**src/rtl/seq_adder_if.sv**
```systemverilog
// seq_adder_if: start/busy/done handshake, operands and result of seq_adder.
// The sub signal exists only when SEQ_ADDER_SUB_EN is defined.
interface seq_adder_if #(
    parameter int WIDTH = 16
);
    logic             start;
    logic [WIDTH-1:0] A;
    logic [WIDTH-1:0] B;
    logic             Cin;
`ifdef SEQ_ADDER_SUB_EN
    logic             sub;
`endif
    logic             busy;
    logic             done;
    logic [WIDTH-1:0] Sum;
    logic             Cout;
    logic             ovf;

`ifdef SEQ_ADDER_SUB_EN
    modport master (output start, A, B, Cin, sub, input busy, done, Sum, Cout, ovf);
    modport slave  (input start, A, B, Cin, sub, output busy, done, Sum, Cout, ovf);
`else
    modport master (output start, A, B, Cin, input busy, done, Sum, Cout, ovf);
    modport slave  (input start, A, B, Cin, output busy, done, Sum, Cout, ovf);
`endif
endinterface

```
**src/rtl/seq_adder.sv**
```systemverilog
// seq_adder: multi-cycle ripple adder, one CHUNK-bit slice per clock with the
// inter-slice carry held in a register. IDLE -> RUN (STEPS cycles) -> DONE.
// Optional subtract mode is enabled by defining SEQ_ADDER_SUB_EN.
// WIDTH must be an integer multiple of CHUNK.
module seq_adder #(
    parameter int WIDTH = 16,
    parameter int CHUNK = 4
) (
    input  logic         clk,
    input  logic         rst,
    seq_adder_if.slave   bus
);
    localparam int STEPS = WIDTH / CHUNK;
    localparam int KW    = (STEPS > 1) ? $clog2(STEPS) : 1;

    typedef enum logic [1:0] {S_IDLE, S_RUN, S_DONE} state_t;

    state_t           state_q, state_d;
    logic [KW-1:0]    k_q, k_d;
    logic [WIDTH-1:0] a_q, a_d, b_q, b_d, acc_q, acc_d, sum_q, sum_d;
    logic             carry_q, carry_d, cout_q, cout_d, ovf_q, ovf_d;

    logic [WIDTH-1:0] b_in;
    logic             cin_in;
    logic [CHUNK-1:0] a_sl, b_sl;
    logic [CHUNK:0]   sl_sum;
    logic [WIDTH-1:0] sl_wide, sl_mask;
    logic             msb_cin, last;
    int               idx;

    // Subtract is A + ~B + ~Cin, so inversion is applied once at acceptance.
`ifdef SEQ_ADDER_SUB_EN
    assign b_in   = bus.sub ? ~bus.B : bus.B;
    assign cin_in = bus.sub ^ bus.Cin;
`else
    assign b_in   = bus.B;
    assign cin_in = bus.Cin;
`endif

    // Slice k adder and the carry into the operand MSB (meaningful on the last slice).
    always_comb begin
        idx     = CHUNK * int'(k_q);
        a_sl    = CHUNK'(a_q >> idx);
        b_sl    = CHUNK'(b_q >> idx);
        sl_sum  = {1'b0, a_sl} + {1'b0, b_sl} + {{CHUNK{1'b0}}, carry_q};
        msb_cin = sl_sum[CHUNK-1] ^ a_sl[CHUNK-1] ^ b_sl[CHUNK-1];
        last    = (k_q == KW'(STEPS - 1));
        sl_wide = '0;
        sl_wide[CHUNK-1:0] = sl_sum[CHUNK-1:0];
        sl_mask = '0;
        sl_mask[CHUNK-1:0] = '1;
    end

    // Next-state and datapath updates; outputs are only written on RUN->DONE.
    always_comb begin
        state_d = state_q;
        k_d     = k_q;
        a_d     = a_q;
        b_d     = b_q;
        acc_d   = acc_q;
        carry_d = carry_q;
        sum_d   = sum_q;
        cout_d  = cout_q;
        ovf_d   = ovf_q;
        case (state_q)
            S_IDLE, S_DONE: begin
                if (bus.start) begin
                    a_d     = bus.A;
                    b_d     = b_in;
                    carry_d = cin_in;
                    k_d     = '0;
                    state_d = S_RUN;
                end else begin
                    state_d = S_IDLE;
                end
            end
            S_RUN: begin
                acc_d   = (acc_q & ~(sl_mask << idx)) | (sl_wide << idx);
                carry_d = sl_sum[CHUNK];
                k_d     = k_q + KW'(1);
                if (last) begin
                    sum_d   = acc_d;
                    cout_d  = sl_sum[CHUNK];
                    ovf_d   = msb_cin ^ sl_sum[CHUNK];
                    k_d     = '0;
                    state_d = S_DONE;
                end
            end
            default: state_d = S_IDLE;
        endcase
    end

    // State register; reset wins over start and aborts any operation in flight.
    always_ff @(posedge clk) begin
        if (rst) begin
            state_q <= S_IDLE;
            k_q     <= '0;
            a_q     <= '0;
            b_q     <= '0;
            acc_q   <= '0;
            carry_q <= 1'b0;
            sum_q   <= '0;
            cout_q  <= 1'b0;
            ovf_q   <= 1'b0;
        end else begin
            state_q <= state_d;
            k_q     <= k_d;
            a_q     <= a_d;
            b_q     <= b_d;
            acc_q   <= acc_d;
            carry_q <= carry_d;
            sum_q   <= sum_d;
            cout_q  <= cout_d;
            ovf_q   <= ovf_d;
        end
    end

    assign bus.busy = (state_q == S_RUN);
    assign bus.done = (state_q == S_DONE);
    assign bus.Sum  = sum_q;
    assign bus.Cout = cout_q;
    assign bus.ovf  = ovf_q;
endmodule

```
**src/flat_wrapper.sv**
```systemverilog
// flat-port wrapper written by rule: the top's interface ports become plain ports
module seq_adder_flat 
#(
    parameter int WIDTH = 16,
    parameter int CHUNK = 4
)
  (clk, rst, bus_start, bus_A, bus_B, bus_Cin, bus_busy, bus_done, bus_Sum, bus_Cout, bus_ovf);
  seq_adder_if #(.WIDTH(WIDTH)) bus_i ();
  input  logic clk;
  input  logic rst;
  input wire logic [$bits(bus_i.start)-1:0] bus_start;
  input wire logic [$bits(bus_i.A)-1:0] bus_A;
  input wire logic [$bits(bus_i.B)-1:0] bus_B;
  input wire logic [$bits(bus_i.Cin)-1:0] bus_Cin;
  output wire logic [$bits(bus_i.busy)-1:0] bus_busy;
  output wire logic [$bits(bus_i.done)-1:0] bus_done;
  output wire logic [$bits(bus_i.Sum)-1:0] bus_Sum;
  output wire logic [$bits(bus_i.Cout)-1:0] bus_Cout;
  output wire logic [$bits(bus_i.ovf)-1:0] bus_ovf;
  assign bus_i.start = bus_start;
  assign bus_i.A = bus_A;
  assign bus_i.B = bus_B;
  assign bus_i.Cin = bus_Cin;
  assign bus_busy = bus_i.busy;
  assign bus_done = bus_i.done;
  assign bus_Sum = bus_i.Sum;
  assign bus_Cout = bus_i.Cout;
  assign bus_ovf = bus_i.ovf;
  seq_adder #(.WIDTH(WIDTH), .CHUNK(CHUNK)) u_core (.clk(clk), .rst(rst), .bus(bus_i));
endmodule
```
**config.mk**
```make
export PLATFORM = ihp-sg13g2
export DESIGN_NAME = seq_adder_flat
export DESIGN_NICKNAME = d
export VERILOG_FILES = /design/src/rtl/seq_adder_if.sv /design/src/rtl/seq_adder.sv /design/src/flat_wrapper.sv
export SDC_FILE = /design/constraint.sdc
export NUM_CORES = 1
export LEC_CHECK = 0
export ABC_AREA = 1
export CAP_MARGIN = 40
export CORE_MARGIN = 25
export CORE_UTILIZATION = 40
export CTS_CLUSTER_DIAMETER = 30
export CTS_CLUSTER_SIZE = 5
export DETAILED_ROUTE_END_ITERATION = 16
export DONT_BUFFER_PORTS = 1
export SLEW_MARGIN = 20
export SYNTH_ARGS = -nofsm -noshare
export SYNTH_HDL_FRONTEND = slang
export SYNTH_SLANG_ARGS = --single-unit
```
**constraint.sdc**
```tcl
create_clock -name clk -period 2.9 [get_ports clk]
set_clock_uncertainty 0.2 [all_clocks]
set_input_delay 0.725 -clock clk [delete_from_list [all_inputs] [get_ports clk]]
set_output_delay 0.725 -clock clk [all_outputs]
set_load 0.005 [all_outputs]
```
==> impl_metrics.ini, run 1 <==
[run_status]
outcome = complete, but fails checks
violations = max-fanout violations

[grt]
grt_start_max_net_pins = 17
use_metal2 = 0.128
grt_pass1_wl_um = 17300
antenna_found_initial = 0
grt_pass1_vias = 2776
grt_busiest_layer = Metal2
grt.total_usage = 0.0548
grtUsagemetal4 = 0
gr-total-overflow = 0
grt_use_metal3 = 0.0948

[power_and_ir_drop]
clockPowerShare = 0.316
power.total_mw = 2.21
power_switching_mw = 0.407
netSwitchingFraction = 0.184
comb_power_share = 0.079
ir_drop_v = 0.00424
leakage_nw = 482
pwr-share-seq = 0.605
p_int_mw = 1.80
p_per_area_mw_per_mm2 = 323

[critical_path]
path_cells = buf_1, nor2_2, buf_1, nand2_1, o21ai_1, inv_1, nand2_1, nand2_1, nand2_2, o21ai_1, xor2_1, a21oi_1, o21ai_1
r2r-start = u_core.k_q[0]
rrSetupSlack_ns = 0.89
ff2ff_path_depth = 13
cp-end-kind = flip-flop
cp_max_fo = 8
cp.depth = 13
slowest_stage = xor2_1
endpoint = u_core.bus.Sum[6]
crit_buf_inv = 3
cp-start-kind = flip-flop
crit_type = reg -> reg
cp.required_ns = 2.91
worstSetupStartpoint = u_core.k_q[0]
cp.arrival_ns = 2.01
r2r_end = u_core.bus.Sum[6]
cp_top_family = compound AO/OA/AOI/OAI gates
cpPeakStageDelay_ns = 0.28

[timing]
setup_tns_ns = 0
fin_crit_ns = 2.01
tightest_slew_ns = 0.394
drv_fanout = 1
slew_violations = 0
finalCritPeriodShare = 0.692
hold_viol_final = 0
whs_ns = 0.0881
fin_ws_ns = 0.894
setup_violations = 0
slew-limit-headroom = 0.843
grt_setup_unrepaired = false
max_freq_mhz = 498

[routing]
vias_per_cell = 5.47
drtAntennaViolNets = 0
drt-total-wl_um = 11200
wl_per_cell_um = 23.4
drt_iter0_drc = 77
drc = 0
dr.pass1.iters = 4
vias = 2629

[cells_and_area]
drive_gt1_frac = 0.0582
finalInstanceArea_mm2 = 0.00683
postLayoutCoreUtil = 0.482
final_cells = 481
multiInputGateArea_mm2 = 0.00210
nFillCells = 861
regArea_mm2 = 0.00328
diodes = 0
synthToLayoutAreaGrowth_pct = 15.8
final_nets = 506

[die]
io_pins = 56
core_mm2 = 0.0142
die_h_um = 171
fp.dieArea_mm2 = 0.0294
die_w_um = 171
num_rows = 31
start_util = 0.416
taps = 0

[clock_tree]
cts_htree_levels = 4
cts_tree = done
postCtsSetupRepairBufs = 0
insertion_delay_ns = 0.34
numCtsBuffers = 17
cts.path.max_buffers = 2
path_clk_slew_ns = 0.03
cts_resized = 0
cts_hold_buffers = 0
clock-sinks = 67
cts_root_buf = buf_4

[flow_run]
drv_cap = 0

[logic_synthesis]
yosysSeqAreaShare = 0.557
synth_cell_types = 23
synthCells = 380
synth_area_mm2 = 0.00590
synth_area_per_cell_um2 = 15.5
ys_ff_latch = 67
yosysWarnings = 1

[place]
gp_congestion = 0.516
dp_cells = 451
place_ws_ns = 0.956
dp_hpwl_um = 8920
placed_cell_area_mm2 = 0.00636
io_buffers = 0

[min_path]
hold_class = reg -> reg
worst min path at each step:
stage                     cells after the start           start        endpoint  slack (ns)
after floorplan                               2   u_core.b_q[4]   u_core.b_q[4]        0.07
after global placement                        2   u_core.a_q[8]   u_core.a_q[8]        0.08
after detailed placement                      2  u_core.a_q[10]  u_core.a_q[10]        0.08
after CTS                                     2  u_core.a_q[10]  u_core.a_q[10]        0.09
after global routing                          2   u_core.a_q[8]   u_core.a_q[8]        0.10
final                                         2  u_core.a_q[10]  u_core.a_q[10]        0.09
power by group through the flow:
stage	Combinational [mW]	Clock, mW	Sequential, mW
after floorplan	0.139	0	1.34
after global placement	0.168	0	1.35
after detailed placement	0.173	0	1.35
after CTS	0.174	0.716	1.34
after global routing	0.201	0.756	1.34
final	0.175	0.697	1.33
cell usage after synthesis, drive strengths merged:
| cell | number | area, um^2 |
|---|---|---|
| a21o | 1 | 12.7 |
| a21oi | 64 | 581 |
| a221oi | 1 | 14.5 |
| a22oi | 5 | 54.2 |
| buf | 23 | 216 |
| dfrbpq | 67 | 3280 |
| inv | 53 | 292 |
| nand2 | 52 | 403 |
| nand2b | 6 | 54.4 |
| nand3 | 14 | 127 |
| nor2 | 11 | 87.1 |
| nor2b | 10 | 90.7 |
| nor3 | 1 | 9.07 |
| o21ai | 67 | 608 |
| tiehi | 1 | 7.26 |
| xnor2 | 1 | 14.5 |
| xor2 | 3 | 43.5 |
registers in the layout, indices dropped and copies added, names as in the netlist:
register / flops
u_core.state_q: 2
u_core.bus.Sum: 16
u_core.carry_q: 1
u_core.k_q: 2
u_core.b_q: 16
u_core.acc_q: 12
u_core.bus.ovf: 1
u_core.bus.Cout: 1
u_core.a_q: 16
layout make-up:
cell class	count	share of cell area
Clock buffer	17	0.0574
Clock inverter	13	0.0104
Inverter	53	0.0428
Multi-Input combinational cell	236	0.308
Sequential cell	67	0.481
Tie cell	67	0.0712
Timing Repair Buffer	28	0.0298
cell families (layout without fill, tap and decap cells):
group / after synthesis / count (layout) / synth area share
compound gates: 138 / 138 / 0.215
xor+xnor: 4 / 4 / 0.00985
flops: 67 / 67 / 0.557
other cells: 1 / 67 / 0.00123
simple gates: 94 / 94 / 0.131
buf+inv: 76 / 111 / 0.0862
cell usage in the layout (no fill, tap or decap):
cell	netlist	layout
nand3_1	14	14
inv_2	2	2
buf_4	2	1
nand2_2	7	7
o21ai_1	67	67
a221oi_1	1	1
dfrbpq_1	67	67
nor2b_1	10	10
xnor2_1	1	1
nor3_1	1	1
a21o_1	1	1
tiehi	1	67
a21oi_1	64	64
nor2_1	9	9
nor2_2	2	2
nand2_1	45	45
buf_1	18	28
a22oi_1	5	5
nand2b_1	6	6
xor2_1	3	3
inv_1	51	64
buf_8	2	16
metal layers:
metal | part of all wire | wire, um
Metal2 | 0.51 | 5700
Metal3 | 0.48 | 5370
Metal4 | 0.014 | 152
Metal5 | 0.0020 | 23
tightest hold or removal path, cell delays in order (launching register included):
cell and delay (ns):
dfrbpq_1 0.18, inv_1 0.03, a21oi_1 0.05
Note: power is estimated with default switching activity, not from simulation.
==> run 2: changes to the inputs <==
--- a/config.mk
+++ b/config.mk
@@ -5,7 +5,7 @@
 export SDC_FILE = /design/constraint.sdc
 export NUM_CORES = 1
 export LEC_CHECK = 0
-export ABC_AREA = 1
+export ABC_AREA = 0
 export CAP_MARGIN = 40
 export CORE_MARGIN = 25
 export CORE_UTILIZATION = 40
==> constraint.sdc (replaced) <==
create_clock -name clk -period 1.79 [get_ports clk]
set_clock_uncertainty 0.2 [all_clocks]
set_input_delay 0.4475 -clock clk [delete_from_list [all_inputs] [get_ports clk]]
set_output_delay 0.4475 -clock clk [all_outputs]
set_load 0.005 [all_outputs]
==> run 2 against run 1 <==
  * The flow still finishes with violations (max-fanout violations)
  * Non-clock buffer count is 30 higher
  * Cell count is 2.3% lower
  * Via count shrank 4.4%
  * Routed wire length grew 1.1%
  * Critical path type unchanged
  * Sequential power grew 59%
  * Fmax is 21% higher
  * Critical path depth fell by 5
==> impl_metrics.ini, run 2 <==
[run_status]
outcome = complete, but fails checks
violations = max-fanout violations

[routing]
drt_iter0_drc = 69
vias_per_cell = 5.35
wl_per_cell_um = 24.2
vias = 2514
drc = 0
wl_metal2_um = 6310
drt-total-wl_um = 11400
wl_metal3_um = 4900
drtAntennaViolNets = 0
dr.pass1.iters = 4
wl_metal4_um = 151

[critical_path]
cp-end-kind = flip-flop
cp_max_fo = 6
cp.required_ns = 1.79
cp.arrival_ns = 1.66
cp-start-kind = flip-flop
crit_type = reg -> reg
rrSetupSlack_ns = 0.13

[die]
io_pins = 56
num_rows = 31
start_util = 0.417
die_h_um = 171
core_mm2 = 0.0141
fp.dieArea_mm2 = 0.0294
taps = 0
die_w_um = 171

[place]
placed_cell_area_mm2 = 0.00626
dp_hpwl_um = 8270
io_buffers = 0
gp_congestion = 0.497

[cells_and_area]
drive_gt1_frac = 0.0574
final_cell_mix = nand2_1, a21oi_1, dfrbpq_1, tiehi, buf_1
synthToLayoutAreaGrowth_pct = 22.8
nFillCells = 790
final_nets = 495
finalInstanceArea_mm2 = 0.00723
diodes = 0
layout_commonest_cell = nand2_1

[timing]
setup_violations = 0
slew-limit-headroom = 0.863
hold_viol_final = 0
slew_violations = 0
max_freq_mhz = 603
fin_crit_ns = 1.66
drv_fanout = 1
finalCritPeriodShare = 0.927
tightest_slew_ns = 0.344

[logic_synthesis]
synth_top_area_frac = 0.557
synth_area_mm2 = 0.00589
synthTopCellsByArea = dfrbpq_1, nand2_1, a21oi_1
synthFlopType = dfrbpq_1
ys_ff_latch = 67
synth_area_per_cell_um2 = 17.3
synth-xor-area-share = 0.0173
yosysSeqAreaShare = 0.557
post-synth-top-count-cell = nand2_1
yosys.area_share.simple = 0.195
synthMuxAreaShare = 0.0548
synth_comb_area_leader = simple AND/OR/NAND/NOR gates
synth_compound_area_frac = 0.124
yosysWarnings = 1
synthCells = 340
yosys.area.top_type = dfrbpq_1
synth_cell_types = 30
synthTopCellsByCount = nand2_1, a21oi_1, dfrbpq_1

[clock_tree]
clock-sinks = 67
cts_tree = done
path_clk_slew_ns = 0.03
numCtsBuffers = 17
cts_htree_levels = 4
cts_root_buf = buf_4
insertion_delay_ns = 0.34
cts.path.max_buffers = 2

[power_and_ir_drop]
leakage_nw = 468
p_int_mw = 2.90
ir_drop_v = 0.00505
p_per_area_mw_per_mm2 = 484
clockPowerShare = 0.323
power.total_mw = 3.50
power_switching_mw = 0.597
netSwitchingFraction = 0.171
comb_power_share = 0.073
pwr-share-seq = 0.604

[flow_run]
drv_cap = 0

[grt]
antenna_found_initial = 0
grt.total_usage = 0.0536
grt_pass1_wl_um = 16900
gr-total-overflow = 0
grt_pass1_vias = 2578
grt_start_max_net_pins = 35

[min_path]
hold_class = in -> reg
==> run 2: changes by cell type in the layout (fill, tap and decap cells not counted), moves of 4 or more <==
cell           delta
nand2_1          +67
nor2b_1           -5
xnor2_1           +5
and2_1            +5
inv_1            -48
buf_2             +4
nand2_2           -7
o21ai_1          -59
nand3_1           -9
mux4_1            +8
dlygate4sd3_1    +25
==> run 2: final timing paths <==
kind,start,endpoint,depth (start not counted)
worst max-delay path,u_core.k_q[0],u_core.acc_q[7],8
worst min-delay path,bus_A[9],u_core.a_q[9],2
worst max register to register,u_core.k_q[0],u_core.acc_q[7],8
worst min register to register,u_core.b_q[8],u_core.b_q[8],2
==> run 2: power groups by stage <==
stage	clock network [mW]	logic (mW)	registers [mW]
floorplan	0	0.177	2.13
global placement	0	0.188	2.13
detailed placement	0	0.194	2.13
CTS	1.15	0.214	2.11
global route	1.23	0.281	2.12
finish	1.13	0.254	2.11
==> run 2: metrics by stage <==
stage	util	setup slack, ns	hold WS, ns	std cells	TNS [ns]
3_3_place_gp	0.443	0.131	0.0816	403	0
2_1_floorplan	-	0.259	0.0732	406	0
6_report	0.512	0.131	0.0269	470	0
4_1_cts	0.481	0.0224	0.00610	437	0
5_1_grt	0.512	-0.0206	0.000285	470	-0.0252
3_5_place_dp	0.443	0.0697	0.0853	403	0
==> run 2: area by class of cell <==
type | instances | area, um^2 | share of cell area
clock inverters | 13 | 70.8 | 0.00978
repair buffers | 58 | 679 | 0.0938
multi-input cells | 244 | 2300 | 0.318
tie cells | 67 | 486 | 0.0672
flip-flops and latches | 67 | 3280 | 0.454
clock buffers | 17 | 392 | 0.0542
inverters | 4 | 23.6 | 0.00326
==> run 2: worst max-delay path, cell delays in order (launching register included) <==
cell,delay [ns]
dfrbpq_1,0.20
buf_4,0.12
mux4_1,0.27
xnor2_1,0.18
inv_1,0.08
a221oi_1,0.16
buf_2,0.13
nand3_1,0.09
a21oi_1,0.09
==> run 2: cell families after synthesis <==
family	Yosys count
AOI/OAI and AO/OA	79
xor gates and xnor gates	7
buffers and inverters	28
DFF	67
muxes	9
other	1
and+or+nand+nor	149
==> run 2: metal layers <==
layer,vias up,track usage,share of wire
Metal1,1381,-,-
Metal2,1104,0.132,0.55
Metal3,27,0.0849,0.43
Metal4,2,0.00280,0.013
Metal5,-,0,0.00035
==> run 2: what timing repair did <==
item,4_1_cts,5_1_grt
gates resized for setup,0,4
hold buffers,4,21
setup buffers,0,3
endpoints found under the hold margin,10,21
setup endpoints to repair,0,4
==> run 3: changes to the inputs <==
--- a/config.mk
+++ b/config.mk
@@ -7,12 +7,15 @@
 export LEC_CHECK = 0
 export ABC_AREA = 0
 export CAP_MARGIN = 40
+export CELL_PAD_IN_SITES_DETAIL_PLACEMENT = 0
+export CELL_PAD_IN_SITES_GLOBAL_PLACEMENT = 1
 export CORE_MARGIN = 25
-export CORE_UTILIZATION = 40
+export CORE_UTILIZATION = 25
 export CTS_CLUSTER_DIAMETER = 30
 export CTS_CLUSTER_SIZE = 5
 export DETAILED_ROUTE_END_ITERATION = 16
 export DONT_BUFFER_PORTS = 1
+export PLACE_DENSITY_LB_ADDON = 0.1
 export SLEW_MARGIN = 20
 export SYNTH_ARGS = -nofsm -noshare
 export SYNTH_HDL_FRONTEND = slang
==> run 3 against run 2 <==
  * The run still ends with max-fanout violations unresolved
  * Worst hold slack got worse by 0.014 ns
  * Routed wire length rose by 9.6%
  * Clock-buffer cell count did not move
  * Cell count fell by 4.0%
  * Design area barely moved
  * First-iteration DRC count rose by 1.4%
  * Critical path type unchanged
==> impl_metrics.ini, run 3 (synthesized netlist as in run 2, its figures left out) <==
[power_and_ir_drop]
netSwitchingFraction = 0.166
pwr-share-seq = 0.499
power_switching_mw = 0.706
ir_drop_v = 0.00806
p_per_area_mw_per_mm2 = 588
p_int_mw = 3.54
comb_power_share = 0.050
clockPowerShare = 0.451
leakage_nw = 1020

[routing]
drt_iter0_drc = 70
drc = 0
drt-total-wl_um = 12500
vias = 2400
wl_per_cell_um = 27.6
dr.pass1.iters = 3
vias_per_cell = 5.32
drtAntennaViolNets = 0

[cells_and_area]
diodes = 0
multiInputGateArea_mm2 = 0.00230
layout_commonest_cell = nand2_1
final_nets = 476
final_cell_mix = nand2_1, a21oi_1, tiehi
nFillCells = 1552
finalInstanceArea_mm2 = 0.00723
drive_gt1_frac = 0.0643
regArea_mm2 = 0.00328
synthToLayoutAreaGrowth_pct = 22.8

[min_path]
hold_class = in -> reg

[die]
io_pins = 56
core_mm2 = 0.0231
start_util = 0.255
taps = 0
die_h_um = 203
die_w_um = 203
fp.dieArea_mm2 = 0.0414
num_rows = 40

[clock_tree]
cts.path.max_buffers = 2
insertion_delay_ns = 0.29
cts_htree_levels = 4
clock-sinks = 67
cts_root_buf = buf_8
cts_tree = done
path_clk_slew_ns = 0.03
numCtsBuffers = 17
cts_hold_buffers = 0

[critical_path]
slowest_stage = mux4_1
cp_max_fo = 5
cp.required_ns = 1.76
cp-start-kind = flip-flop
crit_type = reg -> reg
cp.arrival_ns = 1.59
path_cells = buf_2, mux4_1, xnor2_1, nor2_1, a221oi_1, buf_2, nand3_1, a21oi_1
cpPeakStageDelay_ns = 0.25
crit_top_cell = buf_2
cp-end-kind = flip-flop

[timing]
drv_fanout = 1
grt_setup_unrepaired = false
finalCritPeriodShare = 0.910
tightest_slew_ns = 0.327
slew-limit-headroom = 0.870
fin_crit_ns = 1.63
max_freq_mhz = 614
slew_violations = 0
setup_violations = 0
setup_tns_ns = 0
hold_viol_final = 0

[grt]
grt_pass1_wl_um = 18500
grt.total_usage = 0.0416
gr-total-overflow = 0
grt_pass1_vias = 2565
grt_start_max_net_pins = 62
antenna_found_initial = 0

[flow_run]
drv_cap = 0

[place]
dp_hpwl_um = 9590
placed_cell_area_mm2 = 0.00633
io_buffers = 0
gp_congestion = 0.481

[run_status]
violations = max-fanout violations
outcome = complete, but fails checks
==> run 3: changes by cell type in the layout (fill, tap and decap cells not counted) <==
cell           previous run  this run
dlygate4sd3_1            25         0
buf_4                     2         1
buf_2                     4         5
buf_1                    27        32
dfrbpq_1                 67        66
buf_16                    0        16
dfrbpq_2                  0         1
buf_8                    17         2
==> run 3: area by class of cell <==
class	count	share of cell area
tie	67	0.0673
clock buffer	17	0.104
clock inverter	13	0.00979
multi-input combinational	244	0.318
inverter	4	0.00326
sequential	67	0.454
timing repair buffer	39	0.0437
==> run 3: repair_timing <==
item / CTS / global route
pin swaps: 2 / 2
setup buffers: 1 / 7
gates resized for setup: 0 / 5
endpoints found under the setup margin: 3 / 13
==> run 3: worst paths after layout <==
| kind | startpoint | endpoint | cells past startpoint | slack, ns |
|---|---|---|---|---|
| min reg2reg | u_core.acc_q[1] | u_core.bus.Sum[1] | 2 | 0.09 |
| min | rst | u_core.bus.Sum[1] | 1 | 0.01 |
| max reg2reg | u_core.k_q[0] | u_core.acc_q[11] | 8 | 0.16 |
| max | u_core.k_q[0] | u_core.acc_q[11] | 8 | 0.16 |
==> run 3: layer usage <==
metal | part of all wire | routed length (um) | GRT usage | vias up
Metal1 | - | - | - | 1355
Metal2 | 0.56 | 6990 | 0.102 | 1031
Metal3 | 0.44 | 5420 | 0.0676 | 14
Metal4 | 0.0032 | 40 | 0 | 0
Metal5 | 0 | 0 | 0 | -
==> run 3: through the flow <==
step	utilization	power, mW	instances	hold WS [ns]	worst slack (ns)
floorplan	-	2.30	406	0.0732	0.259
global placement	0.274	2.34	413	0.0837	0.0504
detailed placement	0.274	2.34	413	0.0850	0.00850
CTS	0.310	4.29	444	0.0281	0.00537
global route	0.313	4.38	451	0.0343	0.00630
finish	0.313	4.25	451	0.0127	0.162
==> run 3: power groups by stage <==
| stage | Clock (mW) | Sequential (mW) | Combinational (mW) |
|---|---|---|---|
| after floorplan | 0 | 2.13 | 0.177 |
| after global placement | 0 | 2.14 | 0.203 |
| after detailed placement | 0 | 2.14 | 0.205 |
| after CTS | 1.96 | 2.12 | 0.206 |
| after global routing | 2.02 | 2.12 | 0.242 |
| final | 1.92 | 2.12 | 0.213 |
==> run 3: critical path, delay by kind of cell (launching register included) <==
family / cells / cell delay, ns
buf+inv: 2 / 0.25
xor+xnor: 1 / 0.17
flops: 1 / 0.24
simple gates: 2 / 0.17
compound gates: 2 / 0.22
mux: 1 / 0.25
